==> src/rtl/pwm_deadtime.sv <==
// pwm_deadtime: turns the timer's single-ended PWM into a complementary
// high-side / low-side drive pair with a programmable dead window between
// the two sides, so both outputs are never high together.
// Optional fault latch is compiled in when PWM_DEADTIME_FAULT_EN is defined.
//
// Control semantics: go is a level enable (low forces IDLE on the next edge,
// overriding everything else); relatch is a one-cycle pulse, sampled only
// while go=1 and not IDLE, that reloads the dead-time setting for the next
// window without disturbing the window in progress.
module pwm_deadtime #(
    parameter int DEAD_BITS = 8
) (
    input  logic                 clk,
    input  logic                 rst,
    input  logic                 pwm_in,
    input  logic                 go,
    input  logic [DEAD_BITS-1:0] dead_cnt,
    input  logic                 relatch,
`ifdef PWM_DEADTIME_FAULT_EN
    input  logic                 fault,
    output logic                 fault_latched,
`endif
    output logic                 out_hi,
    output logic                 out_lo,
    output logic                 dead_active,
    output logic [2:0]           dbg_state_o
);

    typedef enum logic [2:0] {
        ST_IDLE       = 3'd0,
        ST_DEAD_TO_HI = 3'd1,
        ST_HI_ON      = 3'd2,
        ST_DEAD_TO_LO = 3'd3,
        ST_LO_ON      = 3'd4
`ifdef PWM_DEADTIME_FAULT_EN
        , ST_FAULT    = 3'd5
`endif
    } state_t;

    localparam logic [DEAD_BITS-1:0] CNT_ONE = {{(DEAD_BITS-1){1'b0}}, 1'b1};

    state_t               state_q, state_d;
    logic [DEAD_BITS-1:0] dead_l_q, dead_l_d;
    logic [DEAD_BITS-1:0] cnt_q, cnt_d;
    logic                 pwm_r_q;
    logic                 out_hi_q, out_lo_q, dead_active_q;
`ifdef PWM_DEADTIME_FAULT_EN
    logic                 fault_latched_q;
`endif

    // Next-state logic: go=0 wins, then fault, then the normal drive sequence.
    always_comb begin
        state_d  = state_q;
        dead_l_d = dead_l_q;
        cnt_d    = cnt_q;
        if (!go) begin
            state_d = ST_IDLE;
        end
`ifdef PWM_DEADTIME_FAULT_EN
        else if (state_q == ST_FAULT) begin
            state_d = ST_FAULT;
        end
        else if (fault && (state_q != ST_IDLE)) begin
            state_d = ST_FAULT;
        end
`endif
        else begin
            if (relatch && (state_q != ST_IDLE)) begin
                dead_l_d = dead_cnt;
            end
            case (state_q)
                ST_IDLE: begin
                    // Startup always passes through a full dead window.
                    dead_l_d = dead_cnt;
                    cnt_d    = dead_cnt;
                    state_d  = pwm_r_q ? ST_DEAD_TO_HI : ST_DEAD_TO_LO;
                end
                ST_LO_ON: begin
                    if (pwm_r_q) begin
                        state_d = ST_DEAD_TO_HI;
                        cnt_d   = dead_l_q;
                    end
                end
                ST_HI_ON: begin
                    if (!pwm_r_q) begin
                        state_d = ST_DEAD_TO_LO;
                        cnt_d   = dead_l_q;
                    end
                end
                ST_DEAD_TO_HI: begin
                    // Request withdrawn: the high side never turned on, so the
                    // low side may come straight back.
                    if (!pwm_r_q) begin
                        state_d = ST_LO_ON;
                    end else if (cnt_q == '0) begin
                        state_d = ST_HI_ON;
                    end else begin
                        cnt_d = cnt_q - CNT_ONE;
                    end
                end
                ST_DEAD_TO_LO: begin
                    if (pwm_r_q) begin
                        state_d = ST_HI_ON;
                    end else if (cnt_q == '0) begin
                        state_d = ST_LO_ON;
                    end else begin
                        cnt_d = cnt_q - CNT_ONE;
                    end
                end
                default: begin
                    state_d = ST_IDLE;
                end
            endcase
        end
    end

    // State, counters and registered outputs; outputs follow the next state.
    always_ff @(posedge clk or posedge rst) begin
        if (rst) begin
            state_q       <= ST_IDLE;
            dead_l_q      <= '0;
            cnt_q         <= '0;
            pwm_r_q       <= 1'b0;
            out_hi_q      <= 1'b0;
            out_lo_q      <= 1'b0;
            dead_active_q <= 1'b0;
        end else begin
            state_q       <= state_d;
            dead_l_q      <= dead_l_d;
            cnt_q         <= cnt_d;
            pwm_r_q       <= pwm_in;
            out_hi_q      <= (state_d == ST_HI_ON);
            out_lo_q      <= (state_d == ST_LO_ON);
            dead_active_q <= (state_d == ST_DEAD_TO_HI) || (state_d == ST_DEAD_TO_LO);
        end
    end

`ifdef PWM_DEADTIME_FAULT_EN
    // Fault indicator mirrors residence in the FAULT state.
    always_ff @(posedge clk or posedge rst) begin
        if (rst) begin
            fault_latched_q <= 1'b0;
        end else begin
            fault_latched_q <= (state_d == ST_FAULT);
        end
    end

    assign fault_latched = fault_latched_q;
`endif

    assign out_hi      = out_hi_q;
    assign out_lo      = out_lo_q;
    assign dead_active = dead_active_q;
    assign dbg_state_o = state_q;

endmodule

==> config.mk <==
export PLATFORM = ihp-sg13g2
export DESIGN_NAME = pwm_deadtime
export DESIGN_NICKNAME = d
export VERILOG_FILES = /design/src/rtl/pwm_deadtime.sv
export SDC_FILE = /design/constraint.sdc
export NUM_CORES = 1
export LEC_CHECK = 0
export BUFFER_PORTS_ARGS = -buffer_cell sg13g2_buf_2
export CORE_MARGIN = 20
export CORE_UTILIZATION = 50
export CTS_BUF_LIST = sg13g2_buf_8 sg13g2_buf_16
export CTS_CLUSTER_DIAMETER = 80
export DETAILED_ROUTE_END_ITERATION = 10
export PLACE_DENSITY = 0.73
export SYNTH_ARGS = -nofsm -noshare
export SYNTH_HDL_FRONTEND = slang
export SYNTH_SLANG_ARGS = --single-unit
==> constraint.sdc <==
create_clock -name clk -period 1.2 [get_ports clk]
set_input_delay 0.18 -clock clk [delete_from_list [all_inputs] [get_ports clk]]
set_output_delay 0.18 -clock clk [all_outputs]
set_load 0.01 [all_outputs]
==> ihp-sg13g2_excerpts/config.mk <==
# Some lines of ihp-sg13g2/config.mk
# The design's config.mk overrides what is set with ?=.
export DONT_USE_CELLS += \
sg13g2_lgcp_1 \
sg13g2_sighold \
sg13g2_slgcp_1 \
sg13g2_dfrbp_2
export IO_PLACER_V ?= Metal2
export IO_PLACER_H ?= Metal3
export MIN_ROUTING_LAYER    ?= Metal2
export MAX_ROUTING_LAYER    ?= Metal5
==> ihp-sg13g2_excerpts/tech.lef <==
# Some lines of ihp-sg13g2/lef/sg13g2_tech.lef
LAYER Metal2
  TYPE ROUTING ;
  DIRECTION VERTICAL ;
  PITCH 0.48 ;
  WIDTH 0.20 ;
END Metal2
LAYER Metal3
  TYPE ROUTING ;
  DIRECTION HORIZONTAL ;
  PITCH 0.42 ;
  WIDTH 0.20 ;
END Metal3
LAYER Metal4
  TYPE ROUTING ;
  DIRECTION VERTICAL ;
  PITCH 0.48 ;
  WIDTH 0.20 ;
END Metal4
LAYER Metal5
  TYPE ROUTING ;
  DIRECTION HORIZONTAL ;
  PITCH 0.42 ;
  WIDTH 0.20 ;
END Metal5
# Some lines of ihp-sg13g2/lef/sg13g2_stdcell.lef
SITE CoreSite
  CLASS CORE ;
  SIZE 0.48 BY 3.78 ;
END CoreSite
==> ihp-sg13g2_excerpts/setRC.tcl <==
# Some lines of ihp-sg13g2/setRC.tcl
# kohm/um and pF/um, for estimates until the routed wires are extracted.
set_layer_rc -layer Metal2 -resistance 2.53519E-03 -capacitance 1.69121E-04
set_layer_rc -layer Metal3 -resistance 1.54329E-03 -capacitance 1.82832E-04
set_layer_rc -layer Metal4 -resistance 6.31424E-04 -capacitance 1.66454E-04
set_layer_rc -layer Metal5 -resistance 6.84051E-04 -capacitance 8.57431E-05
set_wire_rc -signal -resistance 2.07259E-03 -capacitance 1.73072E-04
set_wire_rc -clock -resistance 2.48603E-03 -capacitance 1.44812E-04
==> ihp-sg13g2_excerpts/cells.lib <==
/* Excerpt of the cell library that the flow read, with its values unchanged. It holds, for a
   selection of cell families, the type with the most total area after synthesis of the first run.
   Some cells of the worst setup path after layout of the first run are included. Some of that
   path's arcs have their delay table, in full. Where several tables fit an arc's edges, the slowest
   sets its delay; tables that set no delay on this path are left out. Other cells, attributes and
   tables are omitted. */
/* ihp-sg13g2/lib/sg13g2_stdcell_typ_1p20V_25C.lib */
library (sg13g2_stdcell_typ_1p20V_25C) {
  delay_model : table_lookup;
  capacitive_load_unit (1,pf);
  leakage_power_unit : "1pW";
  time_unit : "1ns";
  voltage_unit : "1V";
  nom_temperature : 25;
  nom_voltage : 1.2;
  operating_conditions (sg13g2_stdcell_typ_1p20V_25C) {
    process : 1;
    temperature : 25;
    voltage : 1.2;
  }
  lu_table_template (TIMING_DELAY_7x7ds1) {
    variable_1 : input_net_transition;
    variable_2 : total_output_net_capacitance;
  }
  cell (sg13g2_a21oi_1) {
    area : 9.072;
    cell_leakage_power : 114.477;
    pin (Y) {
      direction : "output";
      function : "!((A1*A2)+B1)";
    }
    pin (A1) {
      direction : "input";
      capacitance : 0.00301392;
    }
    pin (A2) {
      direction : "input";
      capacitance : 0.00304949;
    }
    pin (B1) {
      direction : "input";
      capacitance : 0.00287829;
    }
  }
  cell (sg13g2_a221oi_1) {
    area : 14.5152;
    pin (Y) {
      direction : "output";
      function : "!((A1*A2)+(B1*B2)+C1)";
      timing () {
        related_pin : "B1";
        timing_sense : negative_unate;
        timing_type : combinational;
        when : "(A1 * !A2 * B2 * !C1)";
        cell_rise (TIMING_DELAY_7x7ds1) {
          index_1 ("0.0186, 0.0966, 0.174, 0.3294, 0.6408, 1.263, 2.5074");
          index_2 ("0.001, 0.0234, 0.039, 0.0648, 0.108, 0.18, 0.3");
          values ( \
            "0.0954356, 0.296232, 0.433787, 0.660945, 1.04095, 1.67418, 2.72955", \
            "0.122105, 0.32595, 0.464102, 0.691878, 1.0722, 1.70558, 2.76193", \
            "0.141586, 0.351917, 0.490416, 0.718543, 1.0994, 1.73289, 2.78956", \
            "0.169938, 0.40228, 0.54362, 0.772564, 1.15366, 1.78748, 2.84372", \
            "0.207464, 0.48954, 0.64349, 0.881386, 1.26593, 1.90095, 2.95675", \
            "0.254606, 0.618826, 0.801697, 1.06937, 1.4767, 2.12261, 3.17955", \
            "0.323366, 0.80188, 1.03714, 1.36095, 1.83484, 2.5348, 3.6255" \
          );
        }
      }
    }
    pin (A1) {
      direction : "input";
      capacitance : 0.00296655;
    }
    pin (A2) {
      direction : "input";
      capacitance : 0.00300247;
    }
    pin (B1) {
      direction : "input";
      capacitance : 0.00292453;
    }
    pin (B2) {
      direction : "input";
      capacitance : 0.00302059;
    }
    pin (C1) {
      direction : "input";
      capacitance : 0.0028559;
    }
  }
  cell (sg13g2_buf_1) {
    area : 7.2576;
    pin (X) {
      direction : "output";
      function : "A";
      timing () {
        related_pin : "A";
        timing_sense : positive_unate;
        timing_type : combinational;
        cell_rise (TIMING_DELAY_7x7ds1) {
          index_1 ("0.0186, 0.0966, 0.174, 0.3294, 0.6408, 1.263, 2.5074");
          index_2 ("0.001, 0.0234, 0.039, 0.0648, 0.108, 0.18, 0.3");
          values ( \
            "0.0497009, 0.115315, 0.158891, 0.230819, 0.350969, 0.551218, 0.884669", \
            "0.0829743, 0.149228, 0.192875, 0.26469, 0.385024, 0.585176, 0.91895", \
            "0.103788, 0.170779, 0.214343, 0.286279, 0.406452, 0.606907, 0.940268", \
            "0.132908, 0.202704, 0.246186, 0.317797, 0.437829, 0.63809, 0.971759", \
            "0.172056, 0.249008, 0.292117, 0.363637, 0.483223, 0.683356, 1.01661", \
            "0.224761, 0.315172, 0.358203, 0.429152, 0.5489, 0.747993, 1.08054", \
            "0.295565, 0.406667, 0.45348, 0.525325, 0.64542, 0.845755, 1.1786" \
          );
        }
      }
    }
    pin (A) {
      direction : "input";
      capacitance : 0.00226339;
    }
  }
  cell (sg13g2_dfrbpq_1) {
    area : 48.9888;
    cell_leakage_power : 510.516;
    pin (Q) {
      direction : "output";
      function : "IQ";
    }
    pin (CLK) {
      direction : "input";
      capacitance : 0.00276968;
    }
    pin (D) {
      direction : "input";
      capacitance : 0.00141962;
    }
    pin (RESET_B) {
      direction : "input";
      capacitance : 0.00508666;
    }
    ff (IQ,IQN) {
      clear : "RESET_B'";
      clocked_on : "CLK";
      next_state : "D";
    }
  }
  cell (sg13g2_mux2_1) {
    area : 18.144;
    cell_leakage_power : 246.339;
    pin (X) {
      direction : "output";
      function : "(!S*A0)+(S*A1)";
    }
    pin (A0) {
      direction : "input";
      capacitance : 0.00278055;
    }
    pin (A1) {
      direction : "input";
      capacitance : 0.00288461;
    }
    pin (S) {
      direction : "input";
      capacitance : 0.00505031;
    }
  }
  cell (sg13g2_nor2_1) {
    area : 7.2576;
    cell_leakage_power : 82.9235;
    pin (Y) {
      direction : "output";
      function : "!(A+B)";
    }
    pin (A) {
      direction : "input";
      capacitance : 0.00304068;
    }
    pin (B) {
      direction : "input";
      capacitance : 0.00291906;
    }
  }
  cell (sg13g2_o21ai_1) {
    area : 9.072;
    cell_leakage_power : 126.64;
    pin (Y) {
      direction : "output";
      function : "!((A1+A2)*B1)";
    }
    pin (A1) {
      direction : "input";
      capacitance : 0.00337155;
    }
    pin (A2) {
      direction : "input";
      capacitance : 0.0033406;
    }
    pin (B1) {
      direction : "input";
      capacitance : 0.00320963;
    }
  }
  cell (sg13g2_xnor2_1) {
    area : 14.5152;
    pin (Y) {
      direction : "output";
      function : "!(A^B)";
      timing () {
        related_pin : "A";
        timing_sense : non_unate;
        timing_type : combinational;
        cell_rise (TIMING_DELAY_7x7ds1) {
          index_1 ("0.0186, 0.0966, 0.174, 0.3294, 0.6408, 1.263, 2.5074");
          index_2 ("0.001, 0.0234, 0.039, 0.0648, 0.108, 0.18, 0.3");
          values ( \
            "0.0543961, 0.186415, 0.276347, 0.425112, 0.673708, 1.0878, 1.77715", \
            "0.0819378, 0.218583, 0.308879, 0.457737, 0.706543, 1.12047, 1.81123", \
            "0.0990472, 0.246367, 0.337443, 0.486359, 0.735361, 1.15033, 1.8393", \
            "0.12188, 0.295512, 0.392438, 0.544284, 0.793939, 1.20834, 1.89846", \
            "0.150674, 0.374493, 0.486539, 0.652652, 0.911142, 1.32857, 2.01918", \
            "0.186094, 0.487448, 0.627663, 0.825129, 1.11529, 1.55645, 2.25615", \
            "0.232454, 0.638056, 0.827124, 1.08221, 1.43543, 1.94333, 2.70026" \
          );
        }
      }
    }
    pin (A) {
      direction : "input";
      capacitance : 0.00562179;
    }
    pin (B) {
      direction : "input";
      capacitance : 0.00508831;
    }
  }
}
The excerpt's cells in the synthesized netlist of the first run --
Cells by type:
- dfrbpq_1 | count 21, area of all instances 1028.8 um^2
- o21ai_1 | count 25, area of all instances 226.8 um^2
- mux2_1 | count 11, area of all instances 199.6 um^2
- nor2_1 | count 15, area of all instances 108.9 um^2
- a21oi_1 | count 9, area of all instances 81.6 um^2
- a221oi_1 | count 3, area of all instances 43.5 um^2
- buf_1 | count 6, area of all instances 43.5 um^2
- xnor2_1 | count 1, area of all instances 14.5 um^2
- other types (20) | count 52, area of all instances 560.5 um^2
- total | count 143, area of all instances 2307.7 um^2

Cell delays on the worst setup path of the routed design of the first run --
Loads are pin plus wire capacitance. Wire resistance can move a delay away from a plain table lookup.
Launch: path type reg2reg, clock arrival at the launching flip-flop 0.1413 ns
Arcs:
- dfrbpq_1 | timing arc CLK -> Q, transitions rise -> rise, wire delay to the input 0.0000 ns, slew at the input 0.0280 ns, fanout 8, output load 0.0360 pF, cell delay 0.2610 ns
- buf_2 | timing arc A -> X, transitions rise -> rise, wire delay to the input 0.0004 ns, slew at the input 0.1513 ns, fanout 7, output load 0.0271 pF, cell delay 0.1517 ns
- xnor2_1 | timing arc A -> Y, transitions rise -> rise, wire delay to the input 0.0002 ns, slew at the input 0.0677 ns, fanout 4, output load 0.0170 pF, cell delay 0.1677 ns
- buf_1 | timing arc A -> X, transitions rise -> rise, wire delay to the input 0.0003 ns, slew at the input 0.1778 ns, fanout 1, output load 0.0066 pF, cell delay 0.1213 ns
- o21ai_1 | timing arc A2 -> Y, transitions rise -> fall, wire delay to the input 0.0001 ns, slew at the input 0.0412 ns, fanout 1, output load 0.0067 pF, cell delay 0.0709 ns
- a221oi_1 | timing arc B1 -> Y, transitions fall -> rise, wire delay to the input 0.0001 ns, slew at the input 0.0603 ns, fanout 1, output load 0.0052 pF, cell delay 0.1473 ns
- mux2_2 | timing arc A1 -> X, transitions rise -> rise, wire delay to the input 0.0000 ns, slew at the input 0.1317 ns, fanout 1, output load 0.0025 pF, cell delay 0.1351 ns
At the end point: data arrival time 1.1975 ns, required time 1.2238 ns, setup slack 0.0264 ns

==> results of run 1 <==
==> per-stage QoR <==
stage,hold slack (ps),cell area (um2)
global route,114,2700
CTS,119,2650
detailed placement,272,2510
global placement,271,2510
finish,124,2700
floorplan,212,2310
==> final timing paths <==
check	startpoint	cells past startpoint	end	slack (ps)
max	dbg_state_o[2]	6	cnt_q[1]	30
min	pwm_in	1	pwm_r_q	120
max reg2reg	dbg_state_o[2]	6	cnt_q[1]	30
min reg2reg	dead_l_q[4]	2	dead_l_q[4]	300
max in group asynchronous	rst	3	dead_l_q[2]	590
min in group asynchronous	rst	2	cnt_q[1]	380
==> registers in the layout, summed over array words and instances, names as in the netlist <==
signal / count
cnt_q: 8
pwm_r_q: 1
dbg_state_o: 3
out_hi: 1
dead_l_q: 8
==> cell usage in the layout (no fill, tap or decap), types with 3 or more instances in the layout <==
cell type,n
inv_1,9
o21ai_1,25
nor3_1,6
buf_1,19
buf_8,5
nor2_1,14
buf_2,23
nand2_1,4
nand3_1,4
a21oi_1,9
dfrbpq_1,21
a22oi_1,5
a221oi_1,3
nand2b_1,6
mux2_1,11
==> routing by layer <==
layer	track usage, %	vias to the layer above	wire, um
Metal2	13.5	559	2320
Metal3	8.74	29	1920
Metal4	0	0	124
Metal5	0	-	0
Metal1	-	611	-
==> worst max-delay path, cell delays in order, from the launching register on <==
cell and delay [ps]:
dfrbpq_1 260, buf_2 150, xnor2_1 170, buf_1 120
o21ai_1 70, a221oi_1 150, mux2_2 140
==> power breakdown <==
| group | internal, mW | switching, mW | total (mW) |
|---|---|---|---|
| clock | 0.315 | 0.187 | 0.502 |
| combinational | 0.288 | 0.328 | 0.615 |
| sequential | 1.22 | 0.131 | 1.35 |
| total | 1.82 | 0.646 | 2.47 |
==> kinds of logic (layout without fill, tap and decap cells) <==
logic type	Yosys count	in the layout	synth area share (%)
XOR/XNOR	3	3	1.89
AO/OA/AOI/OAI	43	43	18.2
flip-flops	21	21	44.6
multiplexers	13	13	10.4
buffers and inverters	16	57	6.05
AND/OR/NAND/NOR	47	47	18.9
==> area by class of cell <==
| type | count | share of cell area, % |
|---|---|---|
| clock inverter | 3 | 0.606 |
| timing repair buffer | 42 | 12.9 |
| clock buffer | 5 | 4.37 |
| sequential | 21 | 38.2 |
| inverter | 7 | 1.62 |
| multi-input combinational | 106 | 42.4 |
==> what timing repair did <==
item,CTS,global route
setup buffers,0,6
setup endpoints to repair,0,6
gates resized for setup,0,3
==> results.md, run 1 <==
- Leak: 119 nW
- Synth top area share: 44.6%
- Final Hold Vio Count: 0
- Fill cells: 232
- TritonCTS clock tree: built
- Seq/Total Area, Yosys: 44.6%
- PortBufs: 18
- # Taps: 0
- PnR worst setup slack: 26.4 ps
- Chip Height: 108 um
- CTS max path bufs: 2
- Clock tree sinks: 21
- Top cells by area, synth: dfrbpq_1 45%, o21ai_1 9.8%, mux2_1 8.6%, nor2_1 4.7%, a21oi_1 3.5%
- TritonCTS Buffers: 5
- Critical path peak fanout: 8
- Critical Path RT: 1220 ps
- Clock latency on the worst-skew pair: 140 ps
- Max VDD drop: 5.76 mV
- Largest net degree at the start of global routing: 9
- Die extent in x: 108 um
- Place WS: 69.4 ps
- Initial antenna violation count: 0
- Synth warn: 1
- Final wirelength: 4.36 mm
- Max-fanout violation count: 0
- Cell Pwr Density: 915 nW/um2
- Nets: 196
- Antenna-violating nets left: 0
- Final Slew Violations: 0
- Syn_nets: 156
- Top_reg_cell synth: dfrbpq_1
- DP Wirelength: 3.24 mm
- #FFs+latches synth: 21
- Area Overhead vs Synth: 16.8%
- Root buffer cell: buf_8
- Routed length per instance: 23.7 um
- Minimum clock period: 1170 ps
- Global Route Usage Sum: 5.41%
- Total vias in the final route: 1199
- Fin cells: 184
- Reg area: 1030 um2
- Synth Area per Inst: 16.1 um2
- Final core occ: 62.0%
- First-pass GRT wire length: 6.74 mm
- Vias per cell: 6.52
- Total grt overflow: 0
- Power Total: 2.47 mW
- Synthesized instance count: 143
- Multi-input logic area: 1140 um2
- Clock Skews: 1.62 ps
- DIE AREA: 11700 um2
- RSZ-0062 raised after global routing: yes
- Top cells by count, synth: 25 x o21ai_1, 21 x dfrbpq_1, 15 x nor2_1
- Slew HR: 90.2%
- Ports: 19
- DRC errors left: 0
- Drt pass-1 iters: 4
- Final setup fails: 0
- Clk slew on worst S/H paths: 30 ps
- Slew @ Worst Pin: 246 ps
- Core area: 4350 um2
- CTS Hold Bufs: 0
- Share of cells above drive strength 1: 19.6%
- Final Cycle Share: 97.8%
- Rows: 17
- Synth unique cells: 28
- CP Class: reg2reg
- Placed cells: 170
- CP Capture Type: flip-flop
- Initial Util: 53.1%
- F_max: 852 MHz
- Fin Setup TNS: 0 ps
- Max Cap Viol: 0
- Initial drt markers: 71
- CP Launch Type: flip-flop
- Hold WC Path Type: in2reg
- Status: complete, no violations
- Area leader, netlist: dfrbpq_1
- Crit path DAT: 1200 ps
- Mapped Area: 2310 um2
- Count leader, synth: o21ai_1
- CTS H-tree depth: 2
- Vias in the first global route: 1112
- Gpl congestion: 0.501
- Ant. Diodes: 0
Power figures use the tool's default switching activity.
==> run 2: changes to the inputs <==
--- a/config.mk
+++ b/config.mk
@@ -5,6 +5,7 @@
 export SDC_FILE = /design/constraint.sdc
 export NUM_CORES = 1
 export LEC_CHECK = 0
+export ABC_AREA = 1
 export BUFFER_PORTS_ARGS = -buffer_cell sg13g2_buf_2
 export CORE_MARGIN = 20
 export CORE_UTILIZATION = 50
==> run 2 against run 1 <==
  * Register-to-register slack lost 20 ps
  * Non-clock buffer count stayed put
  * Flip-flop and latch count unchanged
  * Power shrank 4.4%
  * Critical endpoint is now cnt_q[5]
  * Via count is 6.7% lower
  * Final area fell by 1.7%
  * Critical path type unchanged
==> results.md, run 2 <==
- Final wirelength: 4.10 mm (-6.1%)
- Top cells by count, synth: 29 x nand2_1, 21 x dfrbpq_1, 17 x inv_1
- Area after DPL: 2410 um2 (-3.8%)
- DRC errors left: 0 (unchanged)
- Logic pwr share: 25.3% (+0.4 points)
- Hold_ws: 126 ps (+2.03 ps)
- CTS max path bufs: 2 (unchanged)
- Switching Fraction: 26.0% (-0.15 points)
- Max Cap Viol: 0 (unchanged)
- Fin Setup TNS: 0 ps (unchanged)
- Max-fanout violation count: 0 (unchanged)
- Clock tree sinks: 21 (unchanged)
- Total grt overflow: 0 (unchanged)
- Top cells by area, synth: dfrbpq_1 47%, nand2_1 9.6%, nand2_2 6.0%, mux2_1 5.0%, o21ai_1 5.0%
- Mapped Area: 2180 um2 (-5.3%)
- Drt pass-1 iters: 4 (unchanged)
- Vias per cell: 5.83 (-11%)
- TritonCTS clock tree: built
- Count leader, synth: nand2_1
- Reg power frac: 53.2% (-1.5 points)
- Crit path DAT: 1220 ps (+20 ps)
- Slew HR: 90.9% (+0.76 points)
- Syn_nets: 161 (+3.2%)
- # Taps: 0 (unchanged)
- Initial Util: 54.9% (+1.9 points)
- Fill cells: 208 (-10%)
- Crit path max-delay family: simple AND/OR/NAND/NOR gates
- RSZ-0062 raised after global routing: yes
- Synth Area per Inst: 14.8 um2 (-8.5%)
- Status: complete, no violations
- Nets: 204 (+4.1%)
- Ports: 19 (unchanged)
- Place WS: 28.8 ps (-40.6 ps)
- DP Wirelength: 3.11 mm (-4.0%)
- Slew @ Worst Pin: 227 ps (-19.0 ps)
- Vias in the first global route: 1107 (-0.45%)
- Clock Skews: 2.60 ps (+0.980 ps)
- Clock network power share: 21.5% (+1.1 points)
- Clock latency on the worst-skew pair: 140 ps (about the same)
- DIE AREA: 11300 um2 (-3.4%)
- Global Route Usage Sum: 5.46% (+0.042 points)
- Core area: 3980 um2 (-8.6%)
- CP max-delay cell: dfrbpq_2
- F_max: 835 MHz (-2.0%)
- CTS H-tree depth: 2 (unchanged)
- Top_reg_cell synth: dfrbpq_1
- Gpl congestion: 0.490 (-2.4%)
- CP Launch Type: flip-flop
- Share of cells above drive strength 1: 28.1% (+8.6 points)
- Critical-path cell list: nor2_2 > nand3_1 > nor3_2 > nand3_1 > nand2_1 > nand2_2 > nand3_1 > buf_8 > nand2_2 > nand2_2
- Clk slew on worst S/H paths: 30 ps (about the same)
- Antenna-violating nets left: 0 (unchanged)
- Synth warn: 1 (unchanged)
- CP Class: reg2reg
- Area Overhead vs Synth: 21.3%
- Final setup fails: 0 (unchanged)
- Die extent in x: 106 um (-1.7%)
- Final Hold Vio Count: 0 (unchanged)
- Max VDD drop: 6.67 mV (+16%)
- Total vias in the final route: 1119 (-6.7%)
- Final Slew Violations: 0 (unchanged)
- Synthesized instance count: 148 (+3.5%)
- Most frequent cells in the layout: 26 x nand2_1, 22 x buf_2, 20 x dfrbpq_1
- Max stage delay on crit path: 180 ps (-80 ps)
- Commonest non-fill, non-tap cell in the layout: nand2_1
- Root buffer cell: buf_8
- R2R Setup Slk: 2 ps (-20 ps)
- Critical Path RT: 1220 ps (about the same)
- Initial antenna violation count: 0 (unchanged)
- Switching power: 0.614 mW (-5.0%)
- Critical path peak fanout: 8 (unchanged)
- Final Cycle Share: 99.8% (+2.0 points)
- Ant. Diodes: 0 (unchanged)
- Final instance area: 2650 um2 (-1.7%)
- Synth top area share: 47.1% (+2.5 points)
- Minimum clock period: 1200 ps (+23.9 ps)
- Routed length per instance: 21.3 um (-10%)
- Area leader, netlist: dfrbpq_1
- Largest net degree at the start of global routing: 9 (unchanged)
- PortBufs: 18 (unchanged)
- CP bufs+invs: 1 (-1)
- First-pass GRT wire length: 6.62 mm (-1.8%)
- PnR worst setup slack: 2.49 ps (-23.9 ps)
- Chip Height: 106 um (-1.7%)
- Int Power: 1.74 mW (-4.2%)
- Initial drt markers: 87 (+23%)
- Seq/Total Area, Yosys: 47.1% (+2.5 points)
- Synth unique cells: 22 (-21%)
- TritonCTS Buffers: 5 (unchanged)
- Hold WC Path Type: in2reg
- #FFs+latches synth: 21 (unchanged)
- Rows: 16 (-1)
- Cell Pwr Density: 889 nW/um2 (-2.8%)
- CP Capture Type: flip-flop
- Leak: 98.2 nW (-17%)
==> run 2: cell families after synthesis <==
kind of cell	count (synthesis)	synth area share [%]
compound gates	24	10.9
xor+xnor	1	0.665
buf+inv	24	7.48
flops	21	47.1
mux	6	4.98
simple gates	72	28.9
==> run 2: layout make-up <==
class,count,area [um2],area share (%)
Inverter,18,103,3.90
Clock inverter,3,16.3,0.616
Sequential cell,21,1030,38.9
Multi-Input combinational cell,103,1020,38.5
Timing Repair Buffer,42,361,13.6
Clock buffer,5,118,4.45
==> run 2: worst register-to-register path, stage delays in order, from the launching register on <==
cell      delay, ps
dfrbpq_2        180
nor2_2           80
nand3_1         140
nor3_2          150
nand3_1         150
nand2_1          80
nand2_2          60
nand3_1          60
buf_8           100
nand2_2          50
nand2_2          30
==> run 2: layer usage <==
layer / global-route usage [%] / wire [um] / up-vias / share of wire, %
Metal5: 0 / 0 / - / 0
Metal4: 0 / 166 / 0 / 4.1
Metal3: 8.53 / 1800 / 36 / 44
Metal2: 14.0 / 2130 / 493 / 52
Metal1: - / - / 590 / -
==> run 2: power by group through the flow <==
stage,sequential (mW),clock (mW),combinational [mW]
global placement,1.25,0,0.508
floorplan,1.24,0,0.380
global route,1.27,0.543,0.667
CTS,1.25,0.517,0.524
detailed placement,1.26,0,0.520
finish,1.25,0.506,0.597
==> run 2: final timing paths <==
kind                              from           to  cells past startpoint
min in group asynchronous          rst  dead_l_q[4]                      2
setup reg to reg              cnt_q[1]     cnt_q[5]                     10
hold reg to reg            dead_l_q[2]  dead_l_q[2]                      2
hold / removal                  pwm_in      pwm_r_q                      1
setup / recovery              cnt_q[1]     cnt_q[5]                     10
max in group asynchronous          rst     cnt_q[3]                      3
==> run 2: repair_timing <==
item	4_1_cts	5_1_grt
endpoints found under the setup margin	0	11
hold buffers	0	0
setup buffers	0	9
resized for setup	0	11
==> run 2: stage by stage <==
step	std cells	utilization [%]	power [mW]
6_report	192	66.7	2.36
3_3_place_gp	175	60.7	1.76
3_5_place_dp	175	60.7	1.78
2_1_floorplan	148	-	1.62
5_1_grt	192	66.7	2.48
4_1_cts	183	64.1	2.29
==> run 3: changes to the inputs <==
--- a/config.mk
+++ b/config.mk
@@ -13,6 +13,8 @@
 export CTS_CLUSTER_DIAMETER = 80
 export DETAILED_ROUTE_END_ITERATION = 10
 export PLACE_DENSITY = 0.73
+export SETUP_SLACK_MARGIN = 0.3
+export SKIP_LAST_GASP = 1
 export SYNTH_ARGS = -nofsm -noshare
 export SYNTH_HDL_FRONTEND = slang
 export SYNTH_SLANG_ARGS = --single-unit
==> run 3 against run 2 <==
  * Utilization rose by 7.2 points
  * Final area up 11%
  * Critical endpoint is now cnt_q[4]
  * Power grew 6.1%
  * Global-route usage rose by 1.2 points
  * Cell count rose by 7.8%
  * Worst setup slack better by 39 ps
==> results.md, run 3 (synthesized netlist as in run 2, its figures left out) <==
- Status: complete, no violations
- Total grt overflow: 0 (unchanged)
- Area Overhead vs Synth: 34.5%
- Final core occ: 73.9% (+7.2 points)
- # Taps: 0 (unchanged)
- Clk slew on worst S/H paths: 30 ps (about the same)
- Minimum clock period: 1160 ps (-38.9 ps)
- Total vias in the final route: 1288 (+15%)
- Final Cycle Share: 96.6% (-3.2 points)
- Vias per cell: 6.22 (+6.8%)
- Leak: 91.0 nW (-7.4%)
- Metal4 wire length: 299 um (+80%)
- CTS max path bufs: 2 (unchanged)
- Max-fanout violation count: 0 (unchanged)
- DP Wirelength: 3.46 mm (+11%)
- Clock tree sinks: 21 (unchanged)
- F_max: 863 MHz (+3.4%)
- Antenna-violating nets left: 0 (unchanged)
- First-pass GRT wire length: 8.01 mm (+21%)
- Final Hold Vio Count: 0 (unchanged)
- Final Slew Violations: 0 (unchanged)
- Metal3 WL: 2.09 mm (+16%)
- Gpl congestion: 0.492 (+0.55%)
- Root buffer cell: buf_8
- Largest net degree at the start of global routing: 9 (unchanged)
- DIE AREA: 11300 um2 (unchanged)
- Final setup fails: 0 (unchanged)
- Cell Pwr Density: 852 nW/um2 (-4.2%)
- CP Class: reg2reg
- DRC errors left: 0 (unchanged)
- Vias in the first global route: 1277 (+15%)
- Ant. Diodes: 0 (unchanged)
- Share of cells above drive strength 1: 35.3% (+7.1 points)
- CTS H-tree depth: 2 (unchanged)
- Final wirelength: 5.12 mm (+25%)
- Metal2 WL: 2.73 mm (+28%)
- CP Capture Type: flip-flop
- Ports: 19 (unchanged)
- Critical Path RT: 1220 ps (about the same)
- Slew HR: 91.1% (+0.14 points)
- Nets: 219 (+7.4%)
- Core area: 3980 um2 (unchanged)
- Hold WC Path Type: in2reg
- Initial drt markers: 107 (+23%)
- CTS Hold Bufs: 0 (unchanged)
- Global Route Usage Sum: 6.64% (+1.2 points)
- TritonCTS Buffers: 5 (unchanged)
- RSZ-0062 raised after global routing: yes
- TritonCTS clock tree: built
- Initial antenna violation count: 0 (unchanged)
- Fin cells: 207 (+7.8%)
- Most frequent cells in the layout: 25 x buf_1, 21 x nand2_1, 21 x buf_2
- Rows: 16 (unchanged)
- Crit path DAT: 1180 ps (-40 ps)
- Clock Skews: 3.51 ps (+0.907 ps)
- Max Cap Viol: 0 (unchanged)
- Placed cells: 185 (+5.7%)
- Drt pass-1 iters: 4 (unchanged)
- Chip Height: 106 um (unchanged)
- Critical path peak fanout: 7 (-1)
- CP Launch Type: flip-flop
- Max VDD drop: 11.4 mV (+72%)
- Initial Util: 54.9% (unchanged)
- Die extent in x: 106 um (unchanged)
- Routed length per instance: 24.7 um (+16%)
- PortBufs: 18 (unchanged)
- Slew @ Worst Pin: 224 ps (-3.55 ps)
- Commonest non-fill, non-tap cell in the layout: buf_1
- Clock latency on the worst-skew pair: 140 ps (about the same)
[run 3: cell count changes in the layout (fill, tap and decap cells not counted), moves of 5 or more]
cell	before	now
buf_1	19	25
buf_8	6	14
dfrbpq_1	20	14
dfrbpq_2	1	7
nand2_1	26	21
nand2_2	15	20
[run 3: worst max-delay path: stages (launching register included)]
cell and delay (ps):
dfrbpq_2 190, inv_1 50, nand3_1 140, nor3_2 120, nand3_1 120, nand2_1 70, nand2_2 70, nand3_1 80
buf_8 110, nand2_2 60, nand2_2 30
[run 3: through the flow]
step	hold WS [ps]	instance area (um2)	setup WS (ps)	TNS [ps]	total power, mW
after floorplan	212	2190	101	0	1.63
after global placement	271	2480	8.66	0	1.79
after detailed placement	272	2480	-72.5	-395	1.82
after CTS	124	2880	44.4	0	2.44
after global routing	118	2940	-41.4	-304	2.61
final	125	2940	41.4	0	2.50
[run 3: path summary, 6_finish.rpt]
path                                from        to  slack, ps  cells past startpoint
max in group asynchronous            rst  cnt_q[5]        510                      3
worst max register to register  cnt_q[3]  cnt_q[4]         40                     10
worst max-delay path            cnt_q[3]  cnt_q[4]         40                     10
min in group asynchronous            rst  cnt_q[6]        400                      2
worst min-delay path              pwm_in   pwm_r_q        130                      1
worst min register to register  cnt_q[3]  cnt_q[3]        300                      2
[run 3: layout make-up]
class / instances / area, um2
sequential: 21 / 1040
multi-input combinational: 103 / 1050
timing repair buffer: 57 / 613
fill: 169 / 1040
inverter: 18 / 99.8
clock buffer: 5 / 118
clock inverter: 3 / 16.3
[run 3: timing repair]
item / 4_1_cts / 5_1_grt
resized for setup: 27 / 11
cloned: 0 / 0
setup endpoints to repair: 20 / 20
setup buffers: 13 / 1
pin swaps: 12 / 11
[run 3: where the power goes]
part,switching [mW],internal [mW]
Sequential,0.0981,1.17
Clock,0.194,0.315
Combinational,0.386,0.336
[run 3: metal layers]
metal | track usage (%) | part of all wire, % | vias up
Metal5 | 0 | 0 | -
Metal4 | 0 | 5.8 | 0
Metal3 | 9.45 | 41 | 53
Metal1 | - | - | 626
Metal2 | 18.3 | 53 | 609
